==> config.mk <==
export PLATFORM = asap7
export DESIGN_NAME = wsc_sequencer
export DESIGN_NICKNAME = d
export VERILOG_FILES = /design/src/rtl/wsc_sequencer.sv
export SDC_FILE = /design/constraint.sdc
export NUM_CORES = 1
export LEC_CHECK = 0
export CORE_ASPECT_RATIO = 1.4
export CORE_MARGIN = 1.5
export CORE_UTILIZATION = 40
export CORNER = TC
export DETAILED_ROUTE_END_ITERATION = 7
export DONT_BUFFER_PORTS = 1
export GPL_TIMING_DRIVEN = 0
export PLACE_DENSITY_LB_ADDON = 0.25
export SETUP_SLACK_MARGIN = 2.0
export SLEW_MARGIN = 10
export SYNTH_ARGS = -nofsm -noshare
export SYNTH_HDL_FRONTEND = slang
export SYNTH_SLANG_ARGS = --single-unit
==> constraint.sdc <==
# times in ps, capacitances in fF
create_clock -name WRCK -period 440 [get_ports WRCK]
set_input_delay 0 -clock WRCK [delete_from_list [all_inputs] [get_ports WRCK]]
set_output_delay 0 -clock WRCK [all_outputs]
set_load 2 [all_outputs]
==> src/rtl/wsc_sequencer.sv <==
// ---------------------------------------------------------------------------
// wsc_sequencer
//
// Drives the wrapper serial control (WSC) strobes of a wrapper around a core
// from a simple command/response interface. Each command is either a
// WIR load (cmd_op=0, fixed INSTR_WIDTH bits) or a data-register scan
// (cmd_op=1, cmd_len bits clamped to DATA_WIDTH). The sequencer walks
// IDLE -> CAPTURE -> SHIFT -> UPDATE -> DONE, shifting cmd_data out on wsi
// (bit 0 first) while collecting wso into rsp_data (bit k from shift cycle k).
// An abort in CAPTURE or SHIFT ends the operation in DONE with no update
// pulse and rsp_aborted set.
//
// Ports
//   WRCK         in   wrapper clock, all state changes on its rising edge
//   WRSTN        in   asynchronous active-low reset
//   cmd_valid    in   command offered
//   cmd_ready    out  high only in IDLE
//   cmd_op       in   0 = load WIR, 1 = scan data register
//   cmd_len      in   data-scan bit count (ignored for WIR loads)
//   cmd_data     in   bits to shift in, bit 0 first
//   abort        in   synchronous abort request (CAPTURE/SHIFT only)
//   SelectWIR    out  WSC select, high for WIR operations while scanning
//   CaptureWR    out  WSC capture strobe
//   ShiftWR      out  WSC shift enable
//   UpdateWR     out  WSC update strobe
//   wsi          out  serial data to wrapper, 0 unless shifting
//   wso          in   serial data from wrapper
//   rsp_valid    out  response available (DONE)
//   rsp_ready    in   response consumed, honoured only in DONE
//   rsp_data     out  bits shifted out of the wrapper
//   rsp_aborted  out  operation was aborted
// ---------------------------------------------------------------------------
module wsc_sequencer #(
    parameter int unsigned INSTR_WIDTH = 3,
    parameter int unsigned DATA_WIDTH  = 20,
    parameter int unsigned LEN_W       = 5
) (
    input  logic                  WRCK,
    input  logic                  WRSTN,
    input  logic                  cmd_valid,
    output logic                  cmd_ready,
    input  logic                  cmd_op,
    input  logic [LEN_W-1:0]      cmd_len,
    input  logic [DATA_WIDTH-1:0] cmd_data,
    input  logic                  abort,
    output logic                  SelectWIR,
    output logic                  CaptureWR,
    output logic                  ShiftWR,
    output logic                  UpdateWR,
    output logic                  wsi,
    input  logic                  wso,
    output logic                  rsp_valid,
    input  logic                  rsp_ready,
    output logic [DATA_WIDTH-1:0] rsp_data,
    output logic                  rsp_aborted
);

    // Counter holds 0..DATA_WIDTH; index slice addresses 0..DATA_WIDTH-1.
    localparam int unsigned CNT_W = $clog2(DATA_WIDTH + 1);
    localparam int unsigned IDX_W = (DATA_WIDTH > 1) ? $clog2(DATA_WIDTH) : 1;

    typedef enum logic [2:0] {
        IDLE,
        CAPTURE,
        SHIFT,
        UPDATE,
        DONE
    } state_e;

    // Control state
    state_e                state_q,   state_d;
    logic                  op_q,      op_d;
    logic [CNT_W-1:0]      len_q,     len_d;
    logic [CNT_W-1:0]      cnt_q,     cnt_d;
    logic [DATA_WIDTH-1:0] data_q,    data_d;
    logic [DATA_WIDTH-1:0] rsp_q,     rsp_d;
    logic                  aborted_q, aborted_d;

    // Registered outputs
    logic                  ready_q,   ready_d;
    logic                  sel_q,     sel_d;
    logic                  cap_q,     cap_d;
    logic                  shift_q,   shift_d;
    logic                  upd_q,     upd_d;
    logic                  wsi_q,     wsi_d;
    logic                  valid_q,   valid_d;

    logic [CNT_W-1:0]      eff_len;
    logic                  in_scan;

    // Effective length latched on accept: WIR loads use the fixed WIR
    // length, data scans clamp the requested length to the longest chain.
    always_comb begin
        if (!cmd_op) begin
            eff_len = CNT_W'(INSTR_WIDTH);
        end else if (32'(cmd_len) > DATA_WIDTH) begin
            eff_len = CNT_W'(DATA_WIDTH);
        end else begin
            eff_len = CNT_W'(cmd_len);
        end
    end

    // Next-state and datapath
    always_comb begin
        state_d   = state_q;
        op_d      = op_q;
        len_d     = len_q;
        cnt_d     = cnt_q;
        data_d    = data_q;
        rsp_d     = rsp_q;
        aborted_d = aborted_q;

        unique case (state_q)
            IDLE: begin
                if (cmd_valid) begin
                    state_d   = CAPTURE;
                    op_d      = cmd_op;
                    len_d     = eff_len;
                    data_d    = cmd_data;
                    cnt_d     = '0;
                    rsp_d     = '0;
                    aborted_d = 1'b0;
                end
            end
            CAPTURE: begin
                if (abort) begin
                    state_d   = DONE;
                    aborted_d = 1'b1;
                end else if (len_q == '0) begin
                    state_d = UPDATE;
                end else begin
                    state_d = SHIFT;
                end
            end
            SHIFT: begin
                // An abort edge does not sample wso: only completed shift
                // cycles contribute to the response.
                if (abort) begin
                    state_d   = DONE;
                    aborted_d = 1'b1;
                end else begin
                    rsp_d[cnt_q[IDX_W-1:0]] = wso;
                    cnt_d = cnt_q + CNT_W'(1);
                    if (cnt_d == len_q) begin
                        state_d = UPDATE;
                    end
                end
            end
            UPDATE: begin
                state_d = DONE;
            end
            DONE: begin
                if (rsp_ready) begin
                    state_d = IDLE;
                end
            end
            default: begin
                state_d = IDLE;
            end
        endcase
    end

    // Outputs are decoded from the next state so that the registered
    // strobes line up with the state they belong to.
    always_comb begin
        in_scan   = (state_d == CAPTURE) || (state_d == SHIFT) || (state_d == UPDATE);
        ready_d   = (state_d == IDLE);
        sel_d     = in_scan && !op_d;
        cap_d     = (state_d == CAPTURE);
        shift_d   = (state_d == SHIFT);
        upd_d     = (state_d == UPDATE);
        valid_d   = (state_d == DONE);
        // cnt_d is the index of the upcoming shift cycle.
        wsi_d     = 1'b0;
        if (state_d == SHIFT) begin
            wsi_d = data_q[cnt_d[IDX_W-1:0]];
        end
    end

    always_ff @(posedge WRCK or negedge WRSTN) begin
        if (!WRSTN) begin
            state_q   <= IDLE;
            op_q      <= 1'b0;
            len_q     <= '0;
            cnt_q     <= '0;
            data_q    <= '0;
            rsp_q     <= '0;
            aborted_q <= 1'b0;
            ready_q   <= 1'b1;
            sel_q     <= 1'b0;
            cap_q     <= 1'b0;
            shift_q   <= 1'b0;
            upd_q     <= 1'b0;
            wsi_q     <= 1'b0;
            valid_q   <= 1'b0;
        end else begin
            state_q   <= state_d;
            op_q      <= op_d;
            len_q     <= len_d;
            cnt_q     <= cnt_d;
            data_q    <= data_d;
            rsp_q     <= rsp_d;
            aborted_q <= aborted_d;
            ready_q   <= ready_d;
            sel_q     <= sel_d;
            cap_q     <= cap_d;
            shift_q   <= shift_d;
            upd_q     <= upd_d;
            wsi_q     <= wsi_d;
            valid_q   <= valid_d;
        end
    end

    assign cmd_ready   = ready_q;
    assign SelectWIR   = sel_q;
    assign CaptureWR   = cap_q;
    assign ShiftWR     = shift_q;
    assign UpdateWR    = upd_q;
    assign wsi         = wsi_q;
    assign rsp_valid   = valid_q;
    assign rsp_data    = rsp_q;
    assign rsp_aborted = aborted_q;

endmodule

==> results of run 1 <==
[report_power, final]
part | internal (uW) | switching [uW] | leakage [uW] | total, uW
logic | 169 | 172 | 0.0354 | 340
clock network | 85.1 | 60.6 | 0.00269 | 146
registers | 193 | 37.1 | 0.00955 | 230
[metrics by stage]
stage          cell area [um^2]  total power, uW
4_1_cts                    65.6              714
3_5_place_dp               55.8              510
5_1_grt                    66.5              741
2_1_floorplan              53.0              482
6_report                   66.5              716
3_3_place_gp               55.8              508
[flip-flops by register name, summed over array words and instances, names as in the netlist, 3 cells and up]
signal	count
cnt_q	5
len_q	5
rsp_data	20
data_q	20
state_q	3
[critical path: stages, from the launching register on]
cell and delay [ps]:
DFFASRHQNx1_ASAP7_75t_R 87, INVx3_ASAP7_75t_R 21, OR3x1_ASAP7_75t_R 35, BUFx6f_ASAP7_75t_R 25, INVx5_ASAP7_75t_R 12, AO211x2_ASAP7_75t_R 31, AND2x4_ASAP7_75t_R 29, INVx5_ASAP7_75t_R 12
NAND2x1_ASAP7_75t_R 13, AOI211x1_ASAP7_75t_R 12, OR4x1_ASAP7_75t_R 41, OA211x2_ASAP7_75t_R 32
[layout by cell type, fill, tap and decap left out, drive strengths merged, types with 2 or more instances in the layout]
cell type / n
OR4: 3
OA211: 5
AOI211: 8
NOR3: 3
AND3: 23
XNOR2: 8
AO211: 3
NOR2: 28
AND4: 5
OA21: 5
NAND2: 10
AOI21: 24
OR2: 3
AND2: 6
DFFASRHQN: 61
AO21: 65
INV: 47
BUF: 150
AO32: 2
TIEHI: 61
OR3: 4
[final timing paths]
| check | from | endpoint | slack, ps | cells after the start |
|---|---|---|---|---|
| min in group asynchronous | WRSTN | rsp_data[16] | 9 | 5 |
| max | state_q[1] | wsi | 82 | 11 |
| max reg2reg | state_q[1] | wsi | 82 | 11 |
| max in group asynchronous | WRSTN | cmd_ready | 380 | 5 |
| min | cmd_len[2] | len_q[2] | 4 | 4 |
| min reg2reg | rsp_aborted | rsp_aborted | 57 | 1 |
[cells in the mapped netlist, drive strengths merged (5+ instances only)]
cell	number
AND2	6
AO21	65
NOR2	28
NAND2	10
XNOR2	8
INV	46
AND3	23
OA211	5
DFFASRHQN	61
AOI211	8
AND4	5
BUF	19
AOI21	24
OA21	5
[cell families after synthesis]
family / count (synthesis) / share of synthesized area
buffers and inverters: 65 / 0.0797
other: 1 / 0.000869
and+or+nand+nor: 86 / 0.167
AOI/OAI and AO/OA: 119 / 0.261
DFF: 61 / 0.459
xor gates and xnor gates: 9 / 0.0293
adders and majority gates: 1 / 0.00261
[timing repair]
item,CTS,global route
endpoints found under the hold margin,117,6
setup buffers,0,0
hold buffers,104,12
[cell type report]
class	instances	area [um^2]	share of cell area
Tie cell	61	2.67	0.0401
Tap cell	96	2.80	0.0421
Multi-Input combinational cell	215	23.2	0.348
Timing Repair Buffer	116	8.66	0.130
Buffer	19	1.84	0.0276
Inverter	46	2.17	0.0327
Clock buffer	15	1.98	0.0298
Clock inverter	1	0.0729	0.00110
Sequential cell	61	23.1	0.348
[routing by layer]
metal | GRT usage | vias to the layer above | wire length, um
M7 | 0 | - | 0
M6 | 0 | 0 | 0
M5 | 0.0225 | 0 | 39
M4 | 0.0200 | 43 | 70
M3 | 0.144 | 162 | 576
M2 | 0.126 | 2064 | 373
M1 | - | 1470 | -
==> results.txt, run 1 <==
----------------------------------------------------
[Outcome]
  Outcome ... finished clean

[Synthesis]
  Yosys top cell by area ... DFFASRHQNx1_ASAP7_75t_R
  Asr flop ratio synth ... 1.00
  Number of warnings issued by yosys ... 1
  Unique cell type count in the Yosys netlist ... 40
  Prevailing post-synth register cell ... DFFASRHQNx1_ASAP7_75t_R
  Post-synthesis register bit count ... 61
  Per-instance average area after synthesis ... 0.147 um^2
  Area share of the largest cell type after synthesis ... 0.459
  Area of the mapped netlist ... 50.3 um^2
  Synth Instances ... 342
  Dominant cells by area after synthesis ... DFFASRHQNx1_ASAP7_75t_R, AO21x1_ASAP7_75t_R, AOI21x1_ASAP7_75t_R, NOR2x1_ASAP7_75t_R, AND3x1_ASAP7_75t_R
  Part of the Yosys area used for sequential elements ... 0.459

[Setup path]
  Maximum fanout count along the critical path ... 9
  Required time worst endpoint ... 497 ps
  Kind of start point of the critical path ... flip-flop
  Capturing element type of the critical path ... flip-flop
  Worst Path Arrival ... 415 ps
  Critical path class ... reg2reg

[GRT]
  Number of global-route vias before repair ... 3546
  Maximum number of pins on one net before global-route repair ... 62
  Wire length of the first global-routing pass ... 1.70 mm
  Aggregate global-route resource usage ... 0.0650
  Total overflow reported by the global router ... 0

[STA]
  Min Clock Period, post-route ... 358 ps
  Setup slack after layout ... 82.2 ps
  Worst hold slack across all endpoints ... 4.02 ps
  Slew of the pin with the lowest slew margin ... 123 ps
  Unrepaired setup endpoints after global routing ... no
  Number of hold violations in the final report ... 0
  Fin Setup TNS ... 0 ps
  Peak Freq ... 2790 MHz
  Relative slew margins ... 0.617
  Final worst clock skew ... 3.73 ps
  Final setup vio count ... 0
  Pins over their slew limit ... 0
  Final worst-path cycle share ... 0.813

[Placement]
  Port bufs ... 0
  DP HPWL ... 731 um
  Worst setup slack after placement ... 86.9 ps
  Inst Count DP ... 498
  Final weighted congestion in routability-driven placement ... 0.523

[Clock network]
  Maximum root-to-sink buffer count ... 2
  Clock tree from TritonCTS ... done
  # H-tree levels ... 3
  Clock-pin slew of the registers on the worst-case setup and hold paths ... 19 ps
  CTS buffer count ... 9
  Insertion delay of the later-clocked pin in the worst-skew pair ... 62 ps
  Number of sinks on the clock net ... 61
  Buffer cell driving the clock tree root ... BUFx4_ASAP7_75t_R

[Floorplan]
  Core outline area ... 122 um^2
  Die height ... 16.3 um
  Die width ... 12.5 um
  Starting density of the core ... 0.411
  Placement row count ... 48
  Die area ... 203 um^2
  Top-Level Pins ... 60

[Routing]
  Total vias in the final route ... 3739
  Final routed DRC violation total ... 0
  Routed length per placed instance ... 1.68 um
  Detailed router's first-iteration violation count ... 73
  Post-route antenna net violation count ... 0
  Vias per Instance ... 5.93
  TritonRoute pass-1 iters ... 3
  Final Routed Wirelength ... 1.06 mm

[Min path]
  Class of the tightest hold or removal check ... in2reg

[Power and ir drop]
  PD cells ... 10800 mW/mm^2
  Leakage Power ... 0.0477 uW
  Worst VDD drop ... 0.00280 V

[Layout]
  Non-filler instance count after layout ... 630
  Number of inserted diodes ... 0
  Synthesis-to-layout area growth ... 32.1%
  Share of the core filled with cells in the final layout ... 0.543
  Number of fill cells in the layout ... 642
  # nets final ... 561
  Proportion of layout cells with a drive suffix above 1 ... 0.361

[Job]
  Max_cap viols ... 0

----------------------------------------------------
(Power assumes the default switching activity.)
==> run 2: changes to the inputs <==
Clock period 440 ps to 340 ps, I/O delays scaled along.
==> run 2 against run 1 <==
  * Hold slack about the same
  * Via count up 1.2%
  * Worst setup slack got worse by 73 ps
  * Sequential cell count did not move
  * Non-clock buffer count grew 8
  * Critical path depth unchanged
  * First-iteration DRC count shrank 12%
  * Routed wire length up 2.2%
  * Design area rose by 1.6%
  * Largest cell class unchanged
==> results.txt, run 2 (same netlist as run 1, synthesis figures left out) <==
----------------------------------------------------
[Clock network]
  Maximum root-to-sink buffer count ... 2 (unchanged)
  CTS buffer count ... 9 (unchanged)
  Clock tree from TritonCTS ... done
  Insertion delay of the later-clocked pin in the worst-skew pair ... 61 ps (about the same)
  Buffer cell driving the clock tree root ... BUFx4_ASAP7_75t_R
  Clock-pin slew of the registers on the worst-case setup and hold paths ... 20 ps (about the same)
  Number of sinks on the clock net ... 61 (unchanged)
  # H-tree levels ... 3 (unchanged)

[Layout]
  # nets final ... 570 (+1.6%)
  Non-Filler Cell Area, Final ... 67.5 um^2 (+1.6%)
  Proportion of layout cells with a drive suffix above 1 ... 0.374 (+0.0124)
  Number of inserted diodes ... 0 (unchanged)
  Synthesis-to-layout area growth ... 34.2%
  Leading cell type in the layout, fill and taps excluded ... BUFx2_ASAP7_75t_R
  Most used cells in the layout excluding fill and tap cells ... BUFx2_ASAP7_75t_R, AO21x1_ASAP7_75t_R, DFFASRHQNx1_ASAP7_75t_R, TIEHIx1_ASAP7_75t_R, INVx1_ASAP7_75t_R

[Placement]
  DP HPWL ... 731 um (unchanged)
  Final weighted congestion in routability-driven placement ... 0.523 (unchanged)
  Worst setup slack after placement ... -13.1 ps (-100 ps)
  Placed inst area ... 55.8 um^2 (unchanged)
  Port bufs ... 0 (unchanged)

[Min path]
  Worst-case hold path end point ... state_q[0]
  Worst hold path startpoint ... cmd_valid
  Hold Path Stages ... 5 (+1)
  Class of the tightest hold or removal check ... in2reg

[Routing]
  M3 layer wire length in the routed design ... 595 um (+3.3%)
  M4 routed WL ... 71 um (+1.4%)
  Vias per Instance ... 5.92 (-0.22%)
  Detailed router's first-iteration violation count ... 64 (-12%)
  Total vias in the final route ... 3784 (+1.2%)
  Final routed DRC violation total ... 0 (unchanged)
  Routed length per placed instance ... 1.69 um (+0.73%)
  Post-route antenna net violation count ... 0 (unchanged)
  Final Routed Wirelength ... 1.08 mm (+2.2%)
  TritonRoute pass-1 iters ... 2 (-1)
  WL M2 ... 372 um (-0.27%)

[Floorplan]
  Die area ... 203 um^2 (unchanged)
  Starting density of the core ... 0.411 (unchanged)
  Die height ... 16.3 um (unchanged)
  Core outline area ... 122 um^2 (unchanged)
  Top-Level Pins ... 60 (unchanged)
  Die width ... 12.5 um (unchanged)
  Placement row count ... 48 (unchanged)

[Power and ir drop]
  PD cells ... 14100 mW/mm^2 (+31%)
  Worst VDD drop ... 0.00365 V (+30%)
  Leakage Power ... 0.0496 uW (+4.0%)

[STA]
  Number of hold violations in the final report ... 0 (unchanged)
  Fin Setup TNS ... 0 ps (unchanged)
  Peak Freq ... 3030 MHz (+8.3%)
  Min Clock Period, post-route ... 330 ps (-27.4 ps)
  Slew of the pin with the lowest slew margin ... 115 ps (-7.87 ps)
  Final worst clock skew ... 3.37 ps (-0.354 ps)
  Final worst-path cycle share ... 0.972 (+0.159)
  Setup slack after layout ... 9.56 ps (-72.6 ps)
  Relative slew margins ... 0.641 (+0.0246)
  Pins over their slew limit ... 0 (unchanged)
  Final setup vio count ... 0 (unchanged)
  Unrepaired setup endpoints after global routing ... no

[GRT]
  Wire length of the first global-routing pass ... 1.72 mm (+1.2%)
  Maximum number of pins on one net before global-route repair ... 62 (unchanged)
  Number of global-route vias before repair ... 3571 (+0.71%)
  Total overflow reported by the global router ... 0 (unchanged)
  Aggregate global-route resource usage ... 0.0657 (+0.000719)

[Job]
  Max_cap viols ... 0 (unchanged)

[Outcome]
  Outcome ... finished clean

[Setup path]
  Kind of start point of the critical path ... flip-flop
  Capturing element type of the critical path ... flip-flop
  Critical path class ... reg2reg
  Required time worst endpoint ... 397 ps (-100 ps)
  R2r endpoint ... wsi
  Slack of the worst reg-to-reg path ... 10 ps (-73 ps)
  Worst Path Arrival ... 387 ps (-28 ps)
  Maximum fanout count along the critical path ... 6 (-3)
  Launch point of the critical path ... state_q[1]
  Worst flop-to-flop path startpoint ... state_q[1]
  Number of cells on the worst reg-to-reg path ... 11 (unchanged)

----------------------------------------------------
[run 2: cell count changes in the layout (fill, tap and decap cells not counted), sizes merged]
cell   delta
BUF       +8
NAND2     +1
[run 2: area by class of cell]
cell class,count,area [um^2]
fill,640,54.9
multi-input combinational,216,23.4
sequential,61,23.1
timing repair buffer,124,9.43
tap,96,2.80
tie,61,2.67
inverter,46,2.17
clock buffer,15,1.98
buffer,19,1.91
clock inverter,1,0.0729
[run 2: critical path: stages (launching register included)]
cell and delay, ps:
DFFASRHQNx1_ASAP7_75t_R 75, INVx3_ASAP7_75t_R 16, OR3x1_ASAP7_75t_R 33, BUFx6f_ASAP7_75t_R 20, INVx5_ASAP7_75t_R 9, AO211x2_ASAP7_75t_R 31, AND2x4_ASAP7_75t_R 29, INVx5_ASAP7_75t_R 12
NAND2x1_ASAP7_75t_R 13, AOI211x1_ASAP7_75t_R 11, OR4x1_ASAP7_75t_R 41, OA211x2_ASAP7_75t_R 32
[run 2: metal layers]
layer / global-route usage / vias to the layer above / part of all wire
M1: - / 1488 / -
M6: 0 / 0 / 0
M5: 0.0239 / 0 / 0.040
M3: 0.146 / 158 / 0.55
M4: 0.0196 / 42 / 0.066
M7: 0 / - / 0
M2: 0.128 / 2096 / 0.34
[run 2: where the power goes]
group          leakage, uW  switching (uW)  internal, uW  total [uW]
sequential         0.00955            45.1           250         295
combinational       0.0374             232           237         469
clock              0.00269            78.3           110         188
total               0.0496             355           597         952
[run 2: repair_timing]
item | 4_1_cts | 5_1_grt
setup endpoints to repair | 1 | 1
hold endpoints to repair | 117 | 5
cloned | 0 | 1
pin swaps | 1 | 2
setup buffers | 5 | 4
hold buffers | 105 | 10
[run 2: through the flow]
step,util,power (uW),cells,hold WS (ps)
3_5_place_dp,0.455,660,498,-18.9
3_3_place_gp,0.455,658,498,-18.9
6_report,0.551,952,639,4.07
2_1_floorplan,-,623,402,-26.7
5_1_grt,0.551,986,639,0.949
4_1_cts,0.540,937,624,-27.8
[run 2: worst max-delay path by stage]
stage / cells past startpoint / end
after detailed placement: 11 / wsi
final: 11 / wsi
after floorplan: 10 / wsi
after global routing: 11 / wsi
after CTS: 9 / wsi
after global placement: 11 / wsi
==> run 3: changes to the inputs <==
--- a/config.mk
+++ b/config.mk
@@ -14,2 +14,3 @@
 export GPL_TIMING_DRIVEN = 0
+export HOLD_SLACK_MARGIN = 5.0
 export PLACE_DENSITY_LB_ADDON = 0.25
==> constraint.sdc (replaced) <==
# times in ps, capacitances in fF
create_clock -name WRCK -period 340 [get_ports WRCK]
set_input_delay 34 -clock WRCK [delete_from_list [all_inputs] [get_ports WRCK]]
set_output_delay 34 -clock WRCK [all_outputs]
set_load 2 [all_outputs]
==> run 3 against run 2 <==
  * Routed wire length is 3.1% lower
  * Core utilization is 2.4 points lower
  * Via count is 3.6% lower
  * Critical endpoint unchanged
  * Power is 2.3% lower
  * Die area stayed put
  * Combinational power is 4.7% lower
==> results.txt, run 3 (same netlist as run 1, synthesis figures left out) <==
----------------------------------------------------
[Clock network]
  Clock tree from TritonCTS ... done
  CTS buffer count ... 9 (unchanged)
  # H-tree levels ... 3 (unchanged)
  Clock-pin slew of the registers on the worst-case setup and hold paths ... 22 ps (+2 ps)
  Buffer cell driving the clock tree root ... BUFx4_ASAP7_75t_R
  Insertion delay of the later-clocked pin in the worst-skew pair ... 62 ps (about the same)
  Number of sinks on the clock net ... 61 (unchanged)
  Maximum root-to-sink buffer count ... 2 (unchanged)

[Layout]
  Non-filler instance count after layout ... 599 (-6.3%)
  Non-Filler Cell Area, Final ... 64.6 um^2 (-4.3%)
  Number of inserted diodes ... 0 (unchanged)
  Proportion of layout cells with a drive suffix above 1 ... 0.324 (-0.0498)
  Leading cell type in the layout, fill and taps excluded ... BUFx2_ASAP7_75t_R
  Synthesis-to-layout area growth ... 28.4%
  # nets final ... 530 (-7.0%)
  Most used cells in the layout excluding fill and tap cells ... BUFx2_ASAP7_75t_R, AO21x1_ASAP7_75t_R, DFFASRHQNx1_ASAP7_75t_R, TIEHIx1_ASAP7_75t_R, INVx1_ASAP7_75t_R
  Share of the core filled with cells in the final layout ... 0.528 (-0.0238)

[Floorplan]
  Core outline area ... 122 um^2 (unchanged)
  Starting density of the core ... 0.411 (unchanged)
  Die width ... 12.5 um (unchanged)
  Die area ... 203 um^2 (unchanged)
  Top-Level Pins ... 60 (unchanged)
  Die height ... 16.3 um (unchanged)
  Placement row count ... 48 (unchanged)

[STA]
  Number of hold violations in the final report ... 0 (unchanged)
  Final worst-path cycle share ... 0.970 (-0.00151)
  Final worst clock skew ... 3.56 ps (+0.186 ps)
  Peak Freq ... 3030 MHz (+0.16%)
  Unrepaired setup endpoints after global routing ... no
  Slew of the pin with the lowest slew margin ... 101 ps (-14.2 ps)
  Fin Setup TNS ... 0 ps (unchanged)
  Min Clock Period, post-route ... 330 ps (-0.515 ps)
  Pins over their slew limit ... 0 (unchanged)
  Final setup vio count ... 0 (unchanged)
  Relative slew margins ... 0.686 (+0.0443)

[Setup path]
  Maximum cell stage delay along the critical path ... 75 ps (about the same)
  Crit-path slowest cell ... DFFASRHQNx1_ASAP7_75t_R
  Capturing element type of the critical path ... flip-flop
  Cell-by-cell trace of the critical path ... INVx3 -> OR3x1 -> BUFx6f -> INVx5 -> AO211x2 -> AND2x4 -> INVx5 -> NAND2x1 -> AOI211x1 -> OR4x1 -> OA211x2
  Kind of start point of the critical path ... flip-flop
  Required time worst endpoint ... 397 ps (about the same)
  CP top delay family ... simple AND/OR/NAND/NOR gates
  Most frequent cell on the critical path ... INVx5_ASAP7_75t_R
  Worst Path Buf+Inv ... 4 (unchanged)
  Maximum fanout count along the critical path ... 6 (unchanged)
  Worst Path Arrival ... 387 ps (about the same)
  Critical path class ... reg2reg

[GRT]
  Aggregate global-route resource usage ... 0.0629 (-0.00274)
  Wire length of the first global-routing pass ... 1.64 mm (-4.7%)
  Total overflow reported by the global router ... 0 (unchanged)
  Number of global-route vias before repair ... 3383 (-5.3%)
  Maximum number of pins on one net before global-route repair ... 61 (-1.6%)

[Placement]
  Inst Count DP ... 498 (unchanged)
  Placed inst area ... 55.8 um^2 (unchanged)
  Final weighted congestion in routability-driven placement ... 0.523 (unchanged)
  Port bufs ... 0 (unchanged)
  DP HPWL ... 731 um (unchanged)

[Power and ir drop]
  Post-layout total power ... 930 uW (-2.3%)
  Leakage Power ... 0.0465 uW (-6.3%)
  Worst VDD drop ... 0.00354 V (-2.9%)
  PD cells ... 14400 mW/mm^2 (+2.1%)

[Routing]
  Final routed DRC violation total ... 0 (unchanged)
  Detailed router's first-iteration violation count ... 96 (+50%)
  Total vias in the final route ... 3647 (-3.6%)
  Final Routed Wirelength ... 1.05 mm (-3.1%)
  Post-route antenna net violation count ... 0 (unchanged)
  TritonRoute pass-1 iters ... 2 (unchanged)
  Vias per Instance ... 6.09 (+2.8%)
  Routed length per placed instance ... 1.75 um (+3.3%)

[Outcome]
  Outcome ... finished clean

[Job]
  Max_cap viols ... 0 (unchanged)

[Min path]
  Class of the tightest hold or removal check ... in2reg

----------------------------------------------------
==> run 3: cell count changes in the layout (fill, tap and decap cells not counted), sizes merged <==
cell / delta
BUF: -40
==> run 3: area by class of cell <==
class / count / area (um^2)
multi-input combinational: 216 / 23.4
clock buffer: 15 / 1.98
fill: 648 / 57.9
inverter: 46 / 2.17
timing repair buffer: 84 / 6.52
tie: 61 / 2.67
buffer: 19 / 1.91
clock inverter: 1 / 0.0729
sequential: 61 / 23.1
tap: 96 / 2.80
==> run 3: power by group <==
| part | leakage (uW) | total, uW | switching, uW | internal (uW) |
|---|---|---|---|---|
| sequential | 0.00955 | 295 | 45.0 | 250 |
| combinational | 0.0342 | 447 | 226 | 222 |
| clock | 0.00269 | 188 | 77.6 | 110 |
==> run 3: worst paths after layout <==
path	start	to	slack [ps]	cells after the start
worst max-delay path	state_q[1]	wsi	10	11
worst min-delay path	cmd_data[0]	data_q[0]	8	3
worst max register to register	state_q[1]	wsi	10	11
worst min register to register	rsp_aborted	rsp_aborted	57	1
max in group asynchronous	WRSTN	data_q[3]	241	6
min in group asynchronous	WRSTN	cmd_ready	24	5
==> run 3: worst reg2reg max path, delay by kind of cell, from the launching register on <==
family	cells	stage delay, ps
simple gates	4	117
flops	1	75
compound gates	3	75
buf+inv	4	59
==> run 3: stage by stage <==
step / setup slack [ps] / hold WS (ps)
final: 10.1 / 7.63
after global routing: 2.37 / 5.25
after CTS: 4.62 / 5.12
after detailed placement: -13.1 / 15.1
after global placement: -13.3 / 15.1
after floorplan: 9.10 / 7.33
==> run 3: timing repair <==
item                                    in CTS  in global routing
setup buffers                                5                  4
endpoints found under the setup margin       1                  1
gates cloned                                 0                  1
hold buffers                                60                 15
pin swaps                                    1                  3
endpoints found under the hold margin      111                 15
==> run 3: metal layers <==
metal	vias to the layer above	global-route usage	part of all wire	wire, um
M1	1408	-	-	-
M2	2051	0.124	0.35	365
M3	147	0.138	0.54	570
M4	41	0.0186	0.065	68
M5	0	0.0233	0.041	43
M6	0	0	0	0
M7	-	0	0	0
